===== config.mk =====
export PLATFORM = ihp-sg13g2
export DESIGN_NAME = bk_adder_pipe
export DESIGN_NICKNAME = d
export VERILOG_FILES = /design/src/rtl/bk_adder_pipe.sv
export SDC_FILE = /design/constraint.sdc
export NUM_CORES = 1
export LEC_CHECK = 0
export BUFFER_PORTS_ARGS = -buffer_cell sg13g2_buf_2
export CORE_ASPECT_RATIO = 1.2
export CORE_MARGIN = 20
export CORE_UTILIZATION = 35
export DETAILED_ROUTE_END_ITERATION = 16
export GPL_TIMING_DRIVEN = 0
export SLEW_MARGIN = 25
export SYNTH_ARGS = -nofsm -noshare
export SYNTH_HDL_FRONTEND = slang
export SYNTH_SLANG_ARGS = --single-unit

===== constraint.sdc =====
create_clock -name clk -period 2.2 [get_ports clk]
set_clock_uncertainty 0.1 [all_clocks]
set_input_delay 0.55 -clock clk [delete_from_list [all_inputs] [get_ports clk]]
set_output_delay 0.55 -clock clk [all_outputs]
set_load 0.1 [all_outputs]

===== src/rtl/bk_adder_pipe.sv =====
// Three-stage pipelined Brent-Kung adder/subtractor with valid/ready flow control.
// Stage 1 forms p/g, stage 2 holds the up-sweep tree, stage 3 resolves carries and flags.
module bk_adder_pipe #(
  parameter int WIDTH = 32
) (
  input  logic             clk,
  input  logic             rst_n,
  input  logic             in_valid,
  output logic             in_ready,
  input  logic [WIDTH-1:0] a,
  input  logic [WIDTH-1:0] b,
  input  logic             cin,
  input  logic             sub,
  output logic             out_valid,
  input  logic             out_ready,
  output logic [WIDTH-1:0] sum,
  output logic             cout,
  output logic             ovf,
  output logic             zero
);
  localparam int LOG = $clog2(WIDTH);

  generate
    if (WIDTH < 4 || (WIDTH & (WIDTH - 1)) != 0) begin : gen_bad_width
      $error("bk_adder_pipe: WIDTH must be a power of 2 and >= 4");
    end
  endgenerate

  // Handshake: a beat moves on any edge where valid && ready. A stage loads when
  // it is empty or the stage after it loads, so bubbles collapse under stall and
  // in_ready depends only on pipeline state, never on in_valid.
  logic v1, v2, v3;
  logic en1, en2, en3;

  assign en3       = !v3 || out_ready;
  assign en2       = !v2 || en3;
  assign en1       = !v1 || en2;
  assign in_ready  = en1;
  assign out_valid = v3;

  always_ff @(posedge clk or negedge rst_n) begin
    if (!rst_n) begin
      v1 <= 1'b0;
      v2 <= 1'b0;
      v3 <= 1'b0;
    end else begin
      if (en1) v1 <= in_valid;
      if (en2) v2 <= v1;
      if (en3) v3 <= v2;
    end
  end

  // Stage 1: subtract is A + ~B + ~borrow
  logic [WIDTH-1:0] bx;
  logic [WIDTH-1:0] p1, g1;
  logic             c0_1;

  assign bx = sub ? ~b : b;

  always_ff @(posedge clk) begin
    if (en1) begin
      p1   <= a ^ bx;
      g1   <= a & bx;
      c0_1 <= sub ? ~cin : cin;
    end
  end

  // Up-sweep: at level l, node i (with i+1 a multiple of 2^l) absorbs the group
  // ending 2^(l-1) below it; other positions pass their level l-1 value through.
  for (genvar l = 0; l <= LOG; l++) begin : gen_up
    logic [WIDTH-1:0] gv, pv;
    if (l == 0) begin : gen_base
      assign gv = g1;
      assign pv = p1;
    end else begin : gen_lvl
      for (genvar i = 0; i < WIDTH; i++) begin : gen_bit
        if (((i + 1) % (1 << l)) == 0) begin : gen_node
          assign gv[i] = gen_up[l-1].gv[i] |
                         (gen_up[l-1].pv[i] & gen_up[l-1].gv[i - (1 << (l - 1))]);
          assign pv[i] = gen_up[l-1].pv[i] & gen_up[l-1].pv[i - (1 << (l - 1))];
        end else begin : gen_pass
          assign gv[i] = gen_up[l-1].gv[i];
          assign pv[i] = gen_up[l-1].pv[i];
        end
      end
    end
  end

  logic [WIDTH-1:0] up_g2, up_p2, p2;
  logic             c0_2;

  always_ff @(posedge clk) begin
    if (en2) begin
      up_g2 <= gen_up[LOG].gv;
      up_p2 <= gen_up[LOG].pv;
      p2    <= p1;
      c0_2  <= c0_1;
    end
  end

  // Down-sweep: node i covers bits (i-span+1..i) with span = lowest set bit of
  // i+1; its carry-out chains off the carry at i-span, or off c0 for a full prefix.
  logic [WIDTH-1:0] carry;

  for (genvar i = 0; i < WIDTH; i++) begin : gen_dn
    localparam int SPAN = (i + 1) & ~i;
    logic c_node;
    if (SPAN == i + 1) begin : gen_root
      assign c_node = up_g2[i] | (up_p2[i] & c0_2);
    end else begin : gen_fill
      assign c_node = up_g2[i] | (up_p2[i] & gen_dn[i-SPAN].c_node);
    end
    assign carry[i] = c_node;
  end

  logic [WIDTH-1:0] sum_next;
  assign sum_next = p2 ^ {carry[WIDTH-2:0], c0_2};

  always_ff @(posedge clk or negedge rst_n) begin
    if (!rst_n) begin
      sum  <= '0;
      cout <= 1'b0;
      ovf  <= 1'b0;
      zero <= 1'b0;
    end else if (en3) begin
      sum  <= sum_next;
      cout <= carry[WIDTH-1];
      ovf  <= carry[WIDTH-1] ^ carry[WIDTH-2];
      zero <= (sum_next == '0);
    end
  end

endmodule

===== ihp-sg13g2_excerpts/config.mk =====
# Some lines of ihp-sg13g2/config.mk
# A value set with ?= is a default, which the design's own settings replace.
export DONT_USE_CELLS += \
sg13g2_lgcp_1 \
sg13g2_sighold \
sg13g2_slgcp_1 \
sg13g2_dfrbp_2
export IO_PLACER_V ?= Metal2
export IO_PLACER_H ?= Metal3
export CORE_MARGIN ?= 17.5
export PLACE_DENSITY ?= 0.65
export MIN_ROUTING_LAYER    ?= Metal2
export MAX_ROUTING_LAYER    ?= Metal5

===== ihp-sg13g2_excerpts/tech.lef =====
# Some lines of ihp-sg13g2/lef/sg13g2_tech.lef
LAYER Metal2
  TYPE ROUTING ;
  DIRECTION VERTICAL ;
  PITCH 0.48 ;
  WIDTH 0.20 ;
END Metal2
LAYER Metal3
  TYPE ROUTING ;
  DIRECTION HORIZONTAL ;
  PITCH 0.42 ;
  WIDTH 0.20 ;
END Metal3
LAYER Metal4
  TYPE ROUTING ;
  DIRECTION VERTICAL ;
  PITCH 0.48 ;
  WIDTH 0.20 ;
END Metal4
LAYER Metal5
  TYPE ROUTING ;
  DIRECTION HORIZONTAL ;
  PITCH 0.42 ;
  WIDTH 0.20 ;
END Metal5
# Some lines of ihp-sg13g2/lef/sg13g2_stdcell.lef
SITE CoreSite
  CLASS CORE ;
  SIZE 0.48 BY 3.78 ;
END CoreSite

===== ihp-sg13g2_excerpts/setRC.tcl =====
# Some lines of ihp-sg13g2/setRC.tcl
# kohm/um and pF/um, for estimates until the routed wires are extracted.
set_layer_rc -layer Metal2 -resistance 2.53519E-03 -capacitance 1.69121E-04
set_layer_rc -layer Metal3 -resistance 1.54329E-03 -capacitance 1.82832E-04
set_layer_rc -layer Metal4 -resistance 6.31424E-04 -capacitance 1.66454E-04
set_layer_rc -layer Metal5 -resistance 6.84051E-04 -capacitance 8.57431E-05
set_wire_rc -signal -resistance 2.07259E-03 -capacitance 1.73072E-04
set_wire_rc -clock -resistance 2.48603E-03 -capacitance 1.44812E-04

===== ihp-sg13g2_excerpts/cells.lib =====
/* An excerpt, not the whole library; the values are those that the flow read. It holds, for a
   selection of cell families, the type with the most total area after synthesis. It also covers
   part of the worst setup path after layout. Delay tables are given for some arcs of that path.
   Everything else is left out. */
/* ihp-sg13g2/lib/sg13g2_stdcell_typ_1p20V_25C.lib */
library (sg13g2_stdcell_typ_1p20V_25C) {
  delay_model : table_lookup;
  capacitive_load_unit (1,pf);
  leakage_power_unit : "1pW";
  time_unit : "1ns";
  voltage_unit : "1V";
  input_threshold_pct_fall : 50;
  input_threshold_pct_rise : 50;
  nom_temperature : 25;
  nom_voltage : 1.2;
  output_threshold_pct_fall : 50;
  output_threshold_pct_rise : 50;
  slew_lower_threshold_pct_fall : 20;
  slew_lower_threshold_pct_rise : 20;
  slew_upper_threshold_pct_fall : 80;
  slew_upper_threshold_pct_rise : 80;
  operating_conditions (sg13g2_stdcell_typ_1p20V_25C) {
    process : 1;
    temperature : 25;
    voltage : 1.2;
  }
  lu_table_template (TIMING_DELAY_7x7ds1) {
    variable_1 : input_net_transition;
    variable_2 : total_output_net_capacitance;
  }
  cell (sg13g2_and2_1) {
    area : 9.072;
    pin (X) {
      direction : "output";
      function : "(A*B)";
      timing () {
        related_pin : "B";
        timing_sense : positive_unate;
        timing_type : combinational;
        cell_rise (TIMING_DELAY_7x7ds1) {
          index_1 ("0.0186, 0.0966, 0.174, 0.3294, 0.6408, 1.263, 2.5074");
          index_2 ("0.001, 0.0234, 0.039, 0.0648, 0.108, 0.18, 0.3");
          values ( \
            "0.0708644, 0.139707, 0.183297, 0.254913, 0.374553, 0.573992, 0.906072", \
            "0.101782, 0.171414, 0.21506, 0.286705, 0.406499, 0.60576, 0.938076", \
            "0.12286, 0.19369, 0.237393, 0.309169, 0.428788, 0.628273, 0.960245", \
            "0.153264, 0.226618, 0.270243, 0.341977, 0.461873, 0.661303, 0.993491", \
            "0.194895, 0.275986, 0.319144, 0.390797, 0.510158, 0.709518, 1.04161", \
            "0.249501, 0.343695, 0.388548, 0.460117, 0.57928, 0.778562, 1.11102", \
            "0.321032, 0.436225, 0.485923, 0.559083, 0.679413, 0.879465, 1.2122" \
          );
        }
      }
    }
    pin (A) {
      direction : "input";
      capacitance : 0.00254256;
    }
    pin (B) {
      direction : "input";
      capacitance : 0.00253612;
    }
  }
  cell (sg13g2_dfrbpq_1) {
    area : 48.9888;
    cell_leakage_power : 510.516;
    pin (Q) {
      direction : "output";
      function : "IQ";
    }
    pin (CLK) {
      direction : "input";
      capacitance : 0.00276968;
    }
    pin (D) {
      direction : "input";
      capacitance : 0.00141962;
    }
    pin (RESET_B) {
      direction : "input";
      capacitance : 0.00508666;
    }
    ff (IQ,IQN) {
      clear : "RESET_B'";
      clocked_on : "CLK";
      next_state : "D";
    }
  }
  cell (sg13g2_inv_2) {
    area : 7.2576;
    pin (Y) {
      direction : "output";
      function : "!(A)";
      timing () {
        related_pin : "A";
        timing_sense : negative_unate;
        timing_type : combinational;
        cell_fall (TIMING_DELAY_7x7ds1) {
          index_1 ("0.0186, 0.0966, 0.174, 0.3294, 0.6408, 1.263, 2.5074");
          index_2 ("0.001, 0.0468, 0.078, 0.1296, 0.216, 0.36, 0.6");
          values ( \
            "0.0173028, 0.0716669, 0.106156, 0.163123, 0.258475, 0.417396, 0.68226", \
            "0.0342181, 0.117249, 0.15504, 0.213225, 0.308645, 0.46743, 0.732307", \
            "0.0429622, 0.15119, 0.195612, 0.259395, 0.357625, 0.516723, 0.781222", \
            "0.0539328, 0.201876, 0.259013, 0.336465, 0.4471, 0.613105, 0.878538", \
            "0.0687964, 0.27678, 0.354385, 0.456963, 0.594909, 0.787725, 1.07158", \
            "0.0883517, 0.380479, 0.491683, 0.632519, 0.819937, 1.06572, 1.40555", \
            "0.113438, 0.515765, 0.676644, 0.88139, 1.14059, 1.48104, 1.92428" \
          );
        }
      }
    }
    pin (A) {
      direction : "input";
      capacitance : 0.00567488;
    }
  }
  cell (sg13g2_mux2_1) {
    area : 18.144;
    cell_leakage_power : 246.339;
    pin (X) {
      direction : "output";
      function : "(!S*A0)+(S*A1)";
    }
    pin (A0) {
      direction : "input";
      capacitance : 0.00278055;
    }
    pin (A1) {
      direction : "input";
      capacitance : 0.00288461;
    }
    pin (S) {
      direction : "input";
      capacitance : 0.00505031;
    }
  }
  cell (sg13g2_nor2b_2) {
    area : 12.7008;
    pin (Y) {
      direction : "output";
      function : "!(A+!B_N)";
      timing () {
        related_pin : "B_N";
        timing_sense : positive_unate;
        timing_type : combinational;
        cell_rise (TIMING_DELAY_7x7ds1) {
          index_1 ("0.0186, 0.0966, 0.174, 0.3294, 0.6408, 1.263, 2.5074");
          index_2 ("0.001, 0.0468, 0.078, 0.1296, 0.216, 0.36, 0.6");
          values ( \
            "0.0785573, 0.213982, 0.30378, 0.452294, 0.700361, 1.11411, 1.80351", \
            "0.116584, 0.252127, 0.34221, 0.490906, 0.739416, 1.15316, 1.84362", \
            "0.14183, 0.278166, 0.368214, 0.51686, 0.765546, 1.17908, 1.86885", \
            "0.178896, 0.316831, 0.406917, 0.555457, 0.803968, 1.21797, 1.90772", \
            "0.230183, 0.372619, 0.462722, 0.611102, 0.859727, 1.27363, 1.96328", \
            "0.299348, 0.451771, 0.541562, 0.690273, 0.938432, 1.35275, 2.04218", \
            "0.39223, 0.563752, 0.653312, 0.801278, 1.05065, 1.46385, 2.15312" \
          );
        }
      }
    }
    pin (A) {
      direction : "input";
      capacitance : 0.00567165;
    }
    pin (B_N) {
      direction : "input";
      capacitance : 0.00268047;
    }
  }
  cell (sg13g2_o21ai_1) {
    area : 9.072;
    cell_leakage_power : 126.64;
    pin (Y) {
      direction : "output";
      function : "!((A1+A2)*B1)";
    }
    pin (A1) {
      direction : "input";
      capacitance : 0.00337155;
    }
    pin (A2) {
      direction : "input";
      capacitance : 0.0033406;
    }
    pin (B1) {
      direction : "input";
      capacitance : 0.00320963;
    }
  }
}

Word level (Yosys, flattened, before mapping). Cells that the tools add are included.

Mux-type cells: 2. Bitwise gates (word level): 163. Reduce and logical (&&, ||, !) cells: 7.

Operators by type and width (count): $and A1 B1 Y1 (94); $xor A32 B32 Y32 (2); $or A1 B1 Y1 (63); $and A32 B32 Y32 (1); $logic_not A32 Y1 (1); $mux W32 (1); $not A32 Y32 (1); $logic_not A1 Y1 (3); $logic_or A1 B1 Y1 (3); $mux W1 (1); $not A1 Y1 (1); $xor A1 B1 Y1 (1).

Register bits: 200. Output and inout port bits: 37.

Longest topological paths before layout.
Depth in word-level cells: 12. Depth in mapped cells: 11. Mapped depth without buffers: 7.

Least setup slack after synthesis. OpenSTA, ideal clock, no wires.

Kind: register to output. From: reg v3, in the netlist out_valid. To: out in_ready. Arrival time: 1.425 ns. Required time: 1.550 ns. Setup slack: 0.125 ns. Stages on the path, launching flop included: 10. Buffers on the path: 5. Path through: dfrbpq_1 nor2b_1 buf_2 and2_1 buf_1 and2_1 buf_2 inv_1 buf_4 buf_2.

Word-level cells in the longest chain between the ends: 4.

RTL lines: start: declaration (line 32) `logic v1, v2, v3;`; start signal: assignment (line 49) `if (en3) v3 <= v2;`; $logic_not A1 Y1 (line 35) `assign en3 = !v3 || out_ready;`; $logic_or A1 B1 Y1 (line 35); $logic_or A1 B1 Y1 (line 36) `assign en2 = !v2 || en3;`; $logic_or A1 B1 Y1 (line 37) `assign en1 = !v1 || en2;`; end: declaration (line 9) `output logic in_ready,`.

No other way between the ends.

Worst setup path in the final report. Same ends and word-level chain as after synthesis.

Cells and area after synthesis, for the excerpt's cell types.
Instances and area: dfrbpq_1 (count 184, area of all instances 9013.9 um2); mux2_1 (count 71, area of all instances 1288.2 um2); o21ai_1 (count 108, area of all instances 979.8 um2); and2_1 (count 4, area of all instances 36.3 um2); types not in the excerpt (26) (count 413, area of all instances 4142.3 um2); total (count 780, area of all instances 15460.5 um2).

Worst setup path after layout, arc by arc. Loads are pin plus wire capacitance. Wire resistance can move a delay away from a plain table lookup.

Kind: register to output. Clock arrival at the launching flip-flop: 0.3704 ns.

Arcs: dfrbpq_2 (timing arc CLK -> Q, edge in and out rise -> rise, input wire delay 0.0000 ns, slew at the input 0.0270 ns, output load 0.0126 pF, arc delay 0.1896 ns, arrival at the output 0.5600 ns); nor2b_2 (timing arc B_N -> Y, edge in and out rise -> rise, input wire delay 0.0001 ns, slew at the input 0.0393 ns, output load 0.0035 pF, arc delay 0.0961 ns, arrival at the output 0.6563 ns); buf_2 (timing arc A -> X, edge in and out rise -> rise, input wire delay 0.0000 ns, slew at the input 0.0337 ns, output load 0.0086 pF, arc delay 0.0749 ns, arrival at the output 0.7312 ns); and2_2 (timing arc A -> X, edge in and out rise -> rise, input wire delay 0.0001 ns, slew at the input 0.0293 ns, output load 0.0102 pF, arc delay 0.1027 ns, arrival at the output 0.8340 ns); and2_1 (timing arc B -> X, edge in and out rise -> rise, input wire delay 0.0001 ns, slew at the input 0.0388 ns, output load 0.0045 pF, arc delay 0.0897 ns, arrival at the output 0.9238 ns); buf_2 (timing arc A -> X, edge in and out rise -> rise, input wire delay 0.0000 ns, slew at the input 0.0321 ns, output load 0.0171 pF, arc delay 0.0872 ns, arrival at the output 1.0110 ns); inv_2 (timing arc A -> Y, edge in and out rise -> fall, input wire delay 0.0001 ns, slew at the input 0.0452 ns, output load 0.0110 pF, arc delay 0.0371 ns, arrival at the output 1.0482 ns); buf_4 (timing arc A -> X, edge in and out fall -> fall, input wire delay 0.0001 ns, slew at the input 0.0265 ns, output load 0.0335 pF, arc delay 0.0884 ns, arrival at the output 1.1367 ns); buf_8 (timing arc A -> X, edge in and out fall -> fall, input wire delay 0.0005 ns, slew at the input 0.0391 ns, output load 0.0624 pF, arc delay 0.0940 ns, arrival at the output 1.2311 ns); buf_4 (timing arc A -> X, edge in and out fall -> fall, input wire delay 0.0011 ns, slew at the input 0.0381 ns, output load 0.0306 pF, arc delay 0.0920 ns, arrival at the output 1.3242 ns); buf_8 (timing arc A -> X, edge in and out fall -> fall, input wire delay 0.0010 ns, slew at the input 0.0373 ns, output load 0.1063 pF, arc delay 0.1069 ns, arrival at the output 1.4322 ns).

Arrival time: 1.4354 ns. Required time: 1.5500 ns. Setup slack: 0.1146 ns.

==> flow_metrics.env <==
export IMPL_place_hpwl_um=27300
export IMPL_drive_gt1_share_pct=15.6
export IMPL_synth_cell_types=30
export IMPL_r2r_start="c0_2$_DFFE_PP_"
export IMPL_routed_wl_um=33900
export IMPL_overflow=0
export IMPL_syn_inst=780
export IMPL_worstPathRequired_ns=1.55
export IMPL_fin_crit_ns=2.09
export IMPL_tapCellCount=0
export IMPL_cts_tree="built"
export IMPL_tightest_slew_ns=0.365
export IMPL_place_ws_ns=-0.416
export IMPL_rsz0062_at_grt="false"
export IMPL_synth_compound_area_share_pct=10.9
export IMPL_hold_worst_slack_ns=0.180
export IMPL_drv_cap=0
export IMPL_drt_iter0_drc=268
export IMPL_vias=6299
export IMPL_critical_path_max_fanout=8
export IMPL_violations="max-fanout violations"
export IMPL_r2r_setup_slack_ns=0.20
export IMPL_fill_cells=2564
export IMPL_ys_seq_area_share_pct=58.3
export IMPL_netSwitchingFraction_pct=27.7
export IMPL_synthSimpleGateAreaFrac_pct=8.81
export IMPL_synth_top_cell_area_share_pct=58.3
export IMPL_seq_area_um2=9020
export IMPL_clockBufferDepth=3
export IMPL_insertion_delay_ns=0.37
export IMPL_postSynthAreaPerCell_um2=19.8
export IMPL_drc=0
export IMPL_r2r_end="zero$_DFFE_PN0P_"
export IMPL_sequentialPowerShare_pct=50.0
export IMPL_core_um2=43400
export IMPL_combPwrFrac_pct=22.5
export IMPL_die_h_um=270
export IMPL_h_tree_depth=5
export IMPL_critPathArrivalTime_ns=1.44
export IMPL_die_w_um=232
export IMPL_dieArea_um2=62700
export IMPL_antenna_found_initial=0
export IMPL_period_share_pct=94.8
export IMPL_worst_r2r_path_depth=9
export IMPL_rows=60
export IMPL_fin_ws_ns=0.115
export IMPL_multi_input_area_um2=5840
export IMPL_ant_nets=0
export IMPL_ys_ff_latch=184
export IMPL_status="finished, violations left"
export IMPL_crit_family="buffers and inverters"
export IMPL_ys_flop_type="dfrbpq_1"
export IMPL_hold_viol=0
export IMPL_clkPwrFrac_pct=27.5
export IMPL_drt_pass1_iterations=5
export IMPL_grt_pass1_wl_um=50000
export IMPL_netSwitchingPower_mw=3.26
export IMPL_routedWlPerCell_um=30.0
export IMPL_start_util_pct=35.6
export IMPL_p_int_mw=8.48
export IMPL_max_freq_mhz=480
export IMPL_grt_max_degree=17
export IMPL_port_buffer_count=105
export IMPL_dp_cells=1070
export IMPL_crit_type="flop to output pin"
export IMPL_power_density_nw_per_um2=606
export IMPL_finalSetupViolCount=0
export IMPL_min_path_type="flop to flop"
export IMPL_syn_to_final_growth_pct=25.2
export IMPL_yosysMostFrequentCell="dfrbpq_1"
export IMPL_path_clk_slew_ns=0.03
export IMPL_cpPeakStageDelay_ns=0.19
export IMPL_hold_start="sum[29]$_DFFE_PN0P_"
export IMPL_numCtsBuffers=49
export IMPL_root_buffer="buf_8"
export IMPL_routed_via_density=5.58
export IMPL_nNetsFinal=1192
export IMPL_synth_top_area_cell="dfrbpq_1"
export IMPL_clkSinkCount=184
export IMPL_synth_comb_area_leader="compound AO/OA/AOI/OAI gates"
export IMPL_place_congestion=0.505
export IMPL_synth_xor_area_share_pct=9.48
export IMPL_utilization_pct=44.6
export IMPL_grt_use_total_pct=7.23
export IMPL_synth_area_leaders="dfrbpq_1 (58%), mux2_1 (8.3%), o21ai_1 (6.3%), xnor2_1 (4.8%), xor2_1 (4.7%)"
export IMPL_holdBufCountCts=0
export IMPL_relSlewSlack_pct=85.4
export IMPL_synth_commonest_cells="dfrbpq_1 (184), o21ai_1 (108), mux2_1 (71)"
export IMPL_start_kind="flop"
export IMPL_ios=107
export IMPL_synth_mux_area_share_pct=8.46
export IMPL_p_leak_nw=1620
export IMPL_drv_fanout=1
export IMPL_holdPathStages=2
export IMPL_design_area_um2=19400
export IMPL_synth_area_um2=15500
export IMPL_fin_cells=1128
export IMPL_finalMaxSlewViolations=0
export IMPL_crit_path_end_kind="output pin"
export IMPL_irDropWorstVdd_mv=9.32
export IMPL_insertedDiodeCount=0
export IMPL_path_cells="nor2b_2 > buf_2 > and2_2 > and2_1 > buf_2 > inv_2 > buf_4 > buf_8 > buf_4 > buf_8"
export IMPL_slowest_stage="dfrbpq_2"
export IMPL_ys_warn_count=1
export IMPL_crit_buf_inv=7
export IMPL_grt_pass1_vias=6657
export IMPL_hold_path_end="sum[29]$_DFFE_PN0P_"
export IMPL_placed_area_um2=17800
registers in the layout, summed over array words and instances (netlist names), 16 cells and up:
name	flops
sum	32
up_p2	32
up_g2	32
p2	16
g1	32
gen_up.pv	32
metal layers:
| metal | global-route usage [%] | routed length [um] |
|---|---|---|
| Metal5 | 0 | 12 |
| Metal4 | 0.119 | 1050 |
| Metal3 | 10.9 | 14400 |
| Metal2 | 18.8 | 18400 |
how the worst max path moves through the flow:
stage                     slack, ns  cells past startpoint             startpoint  endpoint
after floorplan                0.13                      9  out_valid$_DFFE_PN0P_  in_ready
after global placement        -0.23                     11              out_ready  in_ready
after detailed placement      -0.42                     12              out_ready  in_ready
after CTS                      0.01                     10  out_valid$_DFFE_PN0P_  in_ready
after global routing          0.009                     10  out_valid$_DFFE_PN0P_  in_ready
final                          0.11                     10  out_valid$_DFFE_PN0P_  in_ready
cells in the final DEF (no fill, tap or decap), types with 4 or more instances in the layout:
master,Yosys,routed
a21o_1,22,22
a21oi_1,43,43
buf_1,27,66
buf_16,1,17
buf_2,11,115
buf_8,0,35
dfrbpq_1,184,183
inv_1,44,51
mux2_1,71,71
nand2_1,64,64
nand2b_1,6,6
nand3_1,41,41
nand4_1,11,11
nor2_1,19,19
nor4_1,4,4
o21ai_1,108,108
tiehi,1,146
xnor2_1,51,51
xor2_1,50,50
power by group through the flow:
stage          logic (mW)  registers, mW  clock network (mW)
5_1_grt              2.82           5.95                3.39
6_report             2.64           5.87                3.23
3_5_place_dp         2.64           5.91                   0
2_1_floorplan       0.959           6.80                   0
4_1_cts              2.66           5.88                3.25
3_3_place_gp         2.58           5.89                   0
worst min-delay path, delay by kind of cell (launching register included):
kind	cells	cell delay, ns
AO/OA/AOI/OAI	1	0.04
flip-flops	1	0.17
AND/OR/NAND/NOR	1	0.03
metrics by stage:
step           total power [mW]  TNS (ns)
2_1_floorplan              7.76         0
3_3_place_gp               8.47    -0.227
3_5_place_dp               8.55     -4.80
4_1_cts                    11.8         0
5_1_grt                    12.2         0
6_report                   11.7         0
final cells by class:
cell class | count | area share, %
Sequential cell | 184 | 46.6
Multi-Input combinational cell | 510 | 30.1
Clock buffer | 49 | 7.77
Timing Repair Buffer | 147 | 6.66
Tie cell | 146 | 5.47
Buffer | 40 | 1.90
Inverter | 44 | 1.25
Clock inverter | 8 | 0.225
logic make-up (layout without fill, tap and decap cells):
family          Yosys count  in the layout
compound gates          176            176
xor+xnor                101            101
buf+inv                  85            288
flops                   184            184
mux                      72             72
other cells               1            146
simple gates            161            161
timing repair:
| item | 4_1_cts | 5_1_grt |
|---|---|---|
| resized for setup | 5 | 6 |
| setup buffers | 2 | 0 |
| pin swaps | 1 | 0 |
| endpoints found under the hold margin | 0 | 0 |
| endpoints found under the setup margin | 1 | 9 |
(Power assumes the default switching activity.)
